==> config.mk <==
export PLATFORM = ihp-sg13g2
export DESIGN_NAME = id_ex_stage_reg
export DESIGN_NICKNAME = d
export VERILOG_FILES = /design/src/rtl/id_ex_stage_reg.sv
export SDC_FILE = /design/constraint.sdc
export NUM_CORES = 1
export LEC_CHECK = 0
export ABC_AREA = 1
export BUFFER_PORTS_ARGS = -buffer_cell sg13g2_buf_1
export CORE_ASPECT_RATIO = 0.8
export CORE_MARGIN = 18
export CORE_UTILIZATION = 49
export DETAILED_ROUTE_END_ITERATION = 10
export GPL_ROUTABILITY_DRIVEN = 0
export PLACE_DENSITY = 0.9
export SYNTH_ARGS = -nofsm -noshare
export SYNTH_HDL_FRONTEND = slang
export SYNTH_SLANG_ARGS = --single-unit
==> constraint.sdc <==
create_clock -name clk -period 1.2 [get_ports clk]
set_clock_uncertainty 0.2 [all_clocks]
set_input_delay 0.18 -clock clk [delete_from_list [all_inputs] [get_ports clk]]
set_output_delay 0.18 -clock clk [all_outputs]
set_load 0.01 [all_outputs]
==> src/rtl/id_ex_stage_reg.sv <==
// ---------------------------------------------------------------------------
// id_ex_stage_reg
//
// Decode-to-execute pipeline register for one VLIW issue slot. Captures the
// decoded operands and control of the slot and produces the registered 2-bit
// selects for the downstream 4:1 operand muxes:
//   00 = register-file data (out_op_a / out_op_b)
//   01 = EX/MEM result
//   10 = MEM/WB result
//   11 = immediate (out_imm), operand B only
// It also detects RAW hazards and inserts bubbles. Instantiate once per slot.
//
// Build option:
//   ID_EX_FORWARD_EN  defined   -> full forwarding; only load-use stalls.
//                     undefined -> no forwarding; any RAW dependency on the
//                                  EX or EX/MEM destination stalls decode
//                                  (writeback is write-before-read).
//
// Parameters:
//   CTRL_W  width of the opaque execute control bundle
//   REG_AW  register index width (index 0 is hardwired zero)
//   DATA_W  operand data width
//
// Ports:
//   clk, reset_n        rising-edge clock, synchronous active-low reset
//   in_valid            decode slot holds a valid instruction
//   in_rs1/in_rs2/in_rd source A/B and destination indices
//   in_wen, in_is_load  instruction writes in_rd / is a load
//   in_use_imm          operand B comes from the immediate
//   in_rs1_data/in_rs2_data/in_imm  operand data and immediate
//   in_ctrl             execute control bundle
//   stall               global freeze from later stages (hold everything)
//   flush               kill the instruction being captured
//   exmem_rd/exmem_wen  destination of the instruction in EX/MEM
//   out_*               registered EX-slot copies, operand selects
//   hazard_stall        combinational: hold PC and decode this cycle
// ---------------------------------------------------------------------------
module id_ex_stage_reg #(
    parameter int CTRL_W = 8,
    parameter int REG_AW = 5,
    parameter int DATA_W = 32
) (
    input  logic              clk,
    input  logic              reset_n,
    input  logic              in_valid,
    input  logic [REG_AW-1:0] in_rs1,
    input  logic [REG_AW-1:0] in_rs2,
    input  logic [REG_AW-1:0] in_rd,
    input  logic              in_wen,
    input  logic              in_is_load,
    input  logic              in_use_imm,
    input  logic [DATA_W-1:0] in_rs1_data,
    input  logic [DATA_W-1:0] in_rs2_data,
    input  logic [DATA_W-1:0] in_imm,
    input  logic [CTRL_W-1:0] in_ctrl,
    input  logic              stall,
    input  logic              flush,
    input  logic [REG_AW-1:0] exmem_rd,
    input  logic              exmem_wen,
    output logic              out_valid,
    output logic [REG_AW-1:0] out_rd,
    output logic              out_wen,
    output logic              out_is_load,
    output logic [CTRL_W-1:0] out_ctrl,
    output logic [DATA_W-1:0] out_op_a,
    output logic [DATA_W-1:0] out_op_b,
    output logic [DATA_W-1:0] out_imm,
    output logic [1:0]        out_sel_a,
    output logic [1:0]        out_sel_b,
    output logic              hazard_stall
);

    localparam logic [1:0] SEL_RF    = 2'b00;
    localparam logic [1:0] SEL_EXMEM = 2'b01;
    localparam logic [1:0] SEL_MEMWB = 2'b10;
    localparam logic [1:0] SEL_IMM   = 2'b11;

    // A source depends on a producer only if the producer writes and the
    // index is a real register (r0 never carries a dependency).
    function automatic logic src_hit(input logic [REG_AW-1:0] src,
                                     input logic [REG_AW-1:0] dst,
                                     input logic              dst_wen);
        return dst_wen && (src != '0) && (src == dst);
    endfunction

    // Priority select for one source: the younger producer (now in EX, about
    // to be EX/MEM) wins over the older one (now in EX/MEM, about to be MEM/WB).
    function automatic logic [1:0] fwd_sel(input logic ex_hit,
                                           input logic mw_hit);
        logic [1:0] sel;
        sel = SEL_RF;
        if (ex_hit)
            sel = SEL_EXMEM;
        else if (mw_hit)
            sel = SEL_MEMWB;
        return sel;
    endfunction

    // EX-slot registers
    logic              valid_p1;
    logic [REG_AW-1:0] rd_p1;
    logic              wen_p1;
    logic              is_load_p1;
    logic [CTRL_W-1:0] ctrl_p1;
    logic [DATA_W-1:0] op_a_p1;
    logic [DATA_W-1:0] op_b_p1;
    logic [DATA_W-1:0] imm_p1;
    logic [1:0]        sel_a_p1;
    logic [1:0]        sel_b_p1;

    // Dependency terms of the decode instruction
    logic       ex_wr;
    logic       rs2_used;
    logic       ex_hit_a;
    logic       ex_hit_b;
    logic       mw_hit_a;
    logic       mw_hit_b;
    logic       hazard_raw;
    logic       kill;
    logic [1:0] sel_a_d;
    logic [1:0] sel_b_d;

    // A bubble in EX (valid=0 or wen=0) never produces a result.
    assign ex_wr    = valid_p1 & wen_p1;
    assign rs2_used = ~in_use_imm;

    assign ex_hit_a = src_hit(in_rs1, rd_p1, ex_wr);
    assign ex_hit_b = rs2_used & src_hit(in_rs2, rd_p1, ex_wr);
    assign mw_hit_a = src_hit(in_rs1, exmem_rd, exmem_wen);
    assign mw_hit_b = rs2_used & src_hit(in_rs2, exmem_rd, exmem_wen);

`ifdef ID_EX_FORWARD_EN
    // Only a load in EX is too late to forward from EX/MEM.
    assign hazard_raw = in_valid & is_load_p1 & (ex_hit_a | ex_hit_b);
    assign sel_a_d    = fwd_sel(ex_hit_a, mw_hit_a);
    assign sel_b_d    = in_use_imm ? SEL_IMM : fwd_sel(ex_hit_b, mw_hit_b);
`else
    // Without forwarding, any in-flight producer of a source blocks decode
    // until it has reached writeback.
    assign hazard_raw = in_valid & (ex_hit_a | ex_hit_b | mw_hit_a | mw_hit_b);
    assign sel_a_d    = SEL_RF;
    assign sel_b_d    = in_use_imm ? SEL_IMM : SEL_RF;
`endif

    // A global stall freezes the whole pipe, and a flush kills the decode
    // instruction anyway, so neither should also hold the PC.
    assign hazard_stall = hazard_raw & ~stall & ~flush;

    // Anything that is not a live, hazard-free instruction enters EX as a bubble.
    assign kill = flush | hazard_raw | ~in_valid;

    // ---- decode -> execute boundary ----
    always_ff @(posedge clk) begin
        if (!reset_n) begin
            valid_p1   <= 1'b0;
            rd_p1      <= '0;
            wen_p1     <= 1'b0;
            is_load_p1 <= 1'b0;
            ctrl_p1    <= '0;
            op_a_p1    <= '0;
            op_b_p1    <= '0;
            imm_p1     <= '0;
            sel_a_p1   <= SEL_RF;
            sel_b_p1   <= SEL_RF;
        end else if (!stall) begin
            valid_p1   <= ~kill;
            wen_p1     <= in_wen & ~kill;
            is_load_p1 <= in_is_load & ~kill;
            // Payload of a bubble is irrelevant; capture it unconditionally.
            rd_p1      <= in_rd;
            ctrl_p1    <= in_ctrl;
            op_a_p1    <= in_rs1_data;
            op_b_p1    <= in_rs2_data;
            imm_p1     <= in_imm;
            sel_a_p1   <= sel_a_d;
            sel_b_p1   <= sel_b_d;
        end
    end

    assign out_valid   = valid_p1;
    assign out_rd      = rd_p1;
    assign out_wen     = wen_p1;
    assign out_is_load = is_load_p1;
    assign out_ctrl    = ctrl_p1;
    assign out_op_a    = op_a_p1;
    assign out_op_b    = op_b_p1;
    assign out_imm     = imm_p1;
    assign out_sel_a   = sel_a_p1;
    assign out_sel_b   = sel_b_p1;

endmodule

==> results.json, run 1 <==
{
  "netlist_area_mm2": 0.00935,
  "crit_family": "simple AND/OR/NAND/NOR gates",
  "clkSinkCount": 113,
  "reg2reg_depth": 11,
  "drive_above_1_share": 0.0944,
  "min_from": "reset_n",
  "dr.pass1.iters": 5,
  "ff2ff_setup_slack_ns": 0.06,
  "slowest_delay_ns": 0.21,
  "fp.dieH_um": 160,
  "core_area_mm2": 0.0186,
  "syn_to_final_growth_pct": 72.5,
  "final-seq-area_mm2": 0.00554,
  "antennaDiodeCount": 0,
  "power.leakage_uw": 0.338,
  "rows": 32,
  "max-slew-margin-rel": 0.927,
  "io_pins": 250,
  "wirelength_mm": 33.8,
  "hold_path.class": "in2reg",
  "grt_pass1_wl_mm": 50.1,
  "track_usage": 0.148,
  "syn_inst": 583,
  "initial_core_util": 0.502,
  "r2r-start": "out_rd[0]",
  "crit_top_cell": "nand2_2",
  "synth.distinct_cells": 24,
  "final_common_cell": "buf_1",
  "numCtsBuffers": 49,
  "multi_input_area_mm2": 0.00283,
  "clk_pin_slew_ns": 0.02,
  "holdPathStages": 5,
  "status": "finished, violations left",
  "avgSynthCellArea_um2": 16.0,
  "worstMarginPinSlew_ns": 0.184,
  "drv_fanout": 1,
  "period_needed_ns": 1.57,
  "p_per_area_mw_per_mm2": 759,
  "cp-end-kind": "output port",
  "taps": 0,
  "grt_max_degree": 17,
  "worstSetupStartpointType": "flop",
  "maxCapViolCount": 0,
  "cts_tree": "built",
  "crit_type": "reg2out",
  "slew_violations": 0,
  "cts_buffer_depth": 3,
  "ir_drop_mv": 6.56,
  "route.detailed.drc": 0,
  "die_area_mm2": 0.0304,
  "ys_seq_area_frac": 0.592,
  "hold_violations": 0,
  "place.detailed.hpwl_mm": 19.4,
  "antenna_found_initial": 0,
  "finalNetCount": 1306,
  "crit_path_max_fanout": 3,
  "critical_path_required_ns": 0.82,
  "r2r_end": "out_is_load",
  "clock.fmax_mhz": 638,
  "post_drt_wl_per_cell_um": 28.5,
  "setup_viol": 1,
  "clk_latency_ns": 0.36,
  "dr_total_vias": 6561,
  "grt_overflow_total": 0,
  "setup_ws_ns": -0.366,
  "cpMaxStageDelayCell": "dfrbpq_2",
  "min_period_over_period": 1.31,
  "vias_per_cell": 5.53,
  "placed_area_mm2": 0.0125,
  "arrival_ns": 1.19,
  "crit_start": "out_rd[2]",
  "ys_warn_count": 1,
  "fill_cells": 532,
  "whs_endpoint": "out_rd[0]",
  "final_cell_mix": "buf_1 (318), inv_1 (129), dlygate4sd3_1 (120)",
  "htree_levels": 5,
  "violations": "max-fanout violations, negative setup slack",
  "ant_nets": 0,
  "initialDrtViolationCount": 620,
  "cp_cell_sequence": "xnor2_1 -> nand2_1 -> nor2b_1 -> nand2_1 -> nand2_2 -> nand2_2 -> nand2_2 -> and2_1 -> buf_8",
  "cts_root_buf": "buf_8",
  "crit_buf_inv": 1,
  "port_buffers": 247,
  "postLayoutCoreUtil": 0.865,
  "first_global_vias": 6371,
  "fin_area_mm2": 0.0161,
  "rsz0062_at_grt": "true",
  "ys_ff_latch": 113,
  "die_w_um": 190
}
sequential cells by signal, summed over array words and instances (netlist names):
register	flops
out_wen	1
out_is_load	1
out_ctrl	8
out_rd	5
out_valid	1
out_sel_b	1
out_op_a	32
out_op_b	32
out_imm	32
final cells by class:
class	count	area share
flip-flops and latches	113	0.344
multi-input cells	307	0.175
inverters	120	0.0414
clock inverters	15	0.00506
clock buffers	49	0.0933
repair buffers	467	0.289
tie cells	115	0.0517
power breakdown:
group	internal, uW	total, uW	switching (uW)
clock network	3980	5600	1620
registers	5380	5480	103
logic	544	1160	620
timing repair:
| item | in CTS | in global routing |
|---|---|---|
| pin swaps | 5 | 3 |
| resized for setup | 17 | 8 |
| hold buffers | 120 | 0 |
| endpoints found under the hold margin | 113 | 0 |
| setup buffers | 1 | 1 |
| setup endpoints to repair | 4 | 8 |
logic make-up after synthesis:
kind of cell,synth area share
compound gates,0.217
buf+inv,0.108
flops,0.592
simple gates,0.0654
xor+xnor,0.0155
other cells,0.00155
synthesized netlist by cell type (all sizes together):
master	count	area (um^2)
tiehi	1	7.26
nand3	3	27.2
nand4	2	21.8
dfrbpq	113	5540
tielo	1	7.26
xor2	3	43.5
nor3	1	16.3
buf	41	352
nand2	35	265
nand2b	6	54.4
nor2	21	178
o21ai	110	998
nor2b	4	39.9
xnor2	7	102
and2	1	9.07
inv	120	659
a21oi	114	1030
per-stage QoR:
step | power, uW | setup TNS (ns) | setup slack, ns | cells | hold WS (ns)
floorplan | 5870 | 0 | 0.0968 | 696 | 0.0907
CTS | 12100 | -0.374 | -0.374 | 1185 | 0.00201
global placement | 6250 | -0.171 | -0.103 | 998 | 0.0744
global route | 12600 | -0.468 | -0.446 | 1186 | 0.0123
finish | 12200 | -0.366 | -0.366 | 1186 | 0.00761
detailed placement | 6290 | -0.345 | -0.120 | 1000 | 0.0804
routing by layer:
metal | track usage | routed length, um | vias to the layer above
Metal1 | - | - | 3034
Metal2 | 0.391 | 17200 | 3075
Metal3 | 0.206 | 13600 | 448
Metal4 | 0.0194 | 2970 | 4
Metal5 | 0 | 18 | -
tightest hold or removal path, delay by kind of cell:
kind | cells | cell delay [ns]
AO/OA/AOI/OAI | 2 | 0.07
buffers and inverters | 3 | 0.28
how the worst max path moves through the flow:
stage              endpoint  slack (ns)  depth (start not counted)
3_3_place_gp   hazard_stall       -0.10                         11
2_1_floorplan  hazard_stall         0.1                          8
5_1_grt        hazard_stall       -0.45                          9
6_report       hazard_stall       -0.37                          9
3_5_place_dp   hazard_stall       -0.12                         11
4_1_cts        hazard_stall       -0.37                          9
No activity file was read; power rests on OpenSTA's default activity.
==> run 2: changes to the inputs <==
- CTS_BUF_LIST: unset -> sg13g2_buf_8
- clock period: 1.2 -> 1.7 ns (I/O delays scaled with it)
==> run 2 against run 1 <==
Against the previous run:
- the run ends with max-fanout violations unresolved
- sequential cell count did not move
- hold slack improved by 0.021 ns
- global-route usage decreased by 0.87 points
- non-clock buffer count shrank 35
- clock power decreased by 44%
- design area is 4.8% lower
- die area did not move
- critical path type unchanged
- largest cell class unchanged
==> results.json, run 2 (synthesis results as in run 1) <==
{
  "finalNetCount": 1271,
  "cp_cell_sequence": "xnor2_1 -> nand2_1 -> nor2_2 -> nand2_2 -> nand2_2 -> nand2_2 -> nand2_1 -> and2_1 -> buf_2",
  "drv_fanout": 1,
  "slew_violations": 0,
  "cts_buffer_depth": 3,
  "hold_path.class": "in2reg",
  "critical_path_required_ns": 1.24,
  "wl_metal4_mm": 2.61,
  "min_period_over_period": 0.948,
  "clk_latency_ns": 0.30,
  "violations": "max-fanout violations",
  "cts_tree": "built",
  "crit_top_cell": "nand2_2",
  "port_buffers": 247,
  "grt_pass1_wl_mm": 47.3,
  "holdPathStages": 5,
  "wl_metal3_mm": 13.3,
  "syn_to_final_growth_pct": 64.3,
  "worstMarginPinSlew_ns": 0.306,
  "core_area_mm2": 0.0186,
  "hold_violations": 0,
  "clk_pin_slew_ns": 0.02,
  "p_per_area_mw_per_mm2": 506,
  "reg2reg_depth": 9,
  "antenna_found_initial": 0,
  "worstSetupStartpointType": "flop",
  "drive_above_1_share": 0.0799,
  "fp.dieH_um": 160,
  "cpMaxStageDelayCell": "dfrbpq_2",
  "grt_overflow_total": 0,
  "postLayoutCoreUtil": 0.824,
  "cts_root_buf": "buf_8",
  "slowest_delay_ns": 0.20,
  "numCtsBuffers": 49,
  "track_usage": 0.139,
  "crit_path_max_fanout": 4,
  "crit_type": "reg2out",
  "final_common_cell": "buf_1",
  "max-slew-margin-rel": 0.878,
  "route.layer.metal2.wl_mm": 16.3,
  "grt_max_degree": 17,
  "initialDrtViolationCount": 553,
  "top_layer_used": "Metal5",
  "period_needed_ns": 1.61,
  "dr_total_vias": 6361,
  "route.detailed.drc": 0,
  "dr.pass1.iters": 4,
  "clock.fmax_mhz": 621,
  "cp-end-kind": "output port",
  "setup_viol": 0,
  "die_area_mm2": 0.0304,
  "htree_levels": 5,
  "pre_cts_slack_ns": 0.206,
  "wirelength_mm": 32.4,
  "maxCapViolCount": 0,
  "die_w_um": 190,
  "vias_per_cell": 5.53,
  "io_pins": 250,
  "ir_drop_mv": 15.2,
  "arrival_ns": 1.16,
  "place.detailed.hpwl_mm": 19.2,
  "rows": 32,
  "first_global_vias": 6021,
  "initial_core_util": 0.502,
  "power.leakage_uw": 0.349,
  "post_drt_wl_per_cell_um": 28.1,
  "setup_ws_ns": 0.0886,
  "ant_nets": 0,
  "taps": 0,
  "status": "finished, violations left",
  "clkSinkCount": 113,
  "final_cell_mix": "buf_1 (305), inv_1 (130), a21oi_1 (114)",
  "antennaDiodeCount": 0
}
run 2: changes by cell type in the layout (fill, tap and decap cells not counted), moves of 2 or more:
cell | before | now
buf_16 | 16 | 0
nand2_1 | 27 | 29
buf_2 | 19 | 8
buf_1 | 318 | 305
nand2_2 | 8 | 6
nor2_2 | 12 | 10
buf_8 | 42 | 54
nor2_1 | 9 | 11
dlygate4sd3_1 | 120 | 113
run 2: power breakdown:
part | total, uW | switching, uW | internal (uW)
sequential | 3860 | 67.8 | 3800
combinational | 778 | 423 | 355
clock | 3130 | 997 | 2130
run 2: cell type report:
class | instances | area, um^2
multi-input cells | 307 | 2810
flip-flops and latches | 113 | 5540
clock inverters | 15 | 81.6
repair buffers | 432 | 4260
fillers | 665 | 3280
tie cells | 115 | 835
clock buffers | 49 | 1160
inverters | 120 | 662
run 2: what timing repair did:
| action | in CTS | in global routing |
|---|---|---|
| gates resized for setup | 2 | 13 |
| cloned | 0 | 0 |
| pin swaps | 0 | 1 |
| hold buffers | 113 | 0 |
| endpoints found under the setup margin | 1 | 1 |
| setup buffers | 0 | 3 |
| endpoints found under the hold margin | 113 | 0 |
run 2: per-stage QoR:
| stage | setup TNS, ns | hold WS, ns | total power [uW] | std cells | area (um^2) |
|---|---|---|---|---|---|
| 4_1_cts | 0 | 0.0225 | 7680 | 1148 | 15300 |
| 2_1_floorplan | 0 | 0.0907 | 4140 | 696 | 10200 |
| 3_3_place_gp | 0 | 0.0763 | 4390 | 969 | 12200 |
| 3_5_place_dp | 0 | 0.0810 | 4420 | 971 | 12200 |
| 6_report | 0 | 0.0288 | 7770 | 1151 | 15400 |
| 5_1_grt | -0.00318 | 0.0200 | 8010 | 1151 | 15400 |
run 2: worst max-delay path, delay by kind of cell, from the launching register on:
| kind | cells | cell delay, ns |
|---|---|---|
| simple gates | 7 | 0.45 |
| flops | 1 | 0.20 |
| xor+xnor | 1 | 0.11 |
| buf+inv | 1 | 0.09 |
run 2: final timing paths:
check	from	endpoint	slack (ns)
max	out_rd[4]	hazard_stall	0.09
min	in_valid	out_valid	0.03
max reg2reg	out_rd[4]	out_is_load	0.58
min reg2reg	out_op_a[20]	out_op_a[20]	0.09
run 2: metal layers:
metal,track usage,vias to the layer above
Metal1,-,2965
Metal2,0.362,2976
Metal3,0.202,412
Metal4,0.0136,8
Metal5,0,-
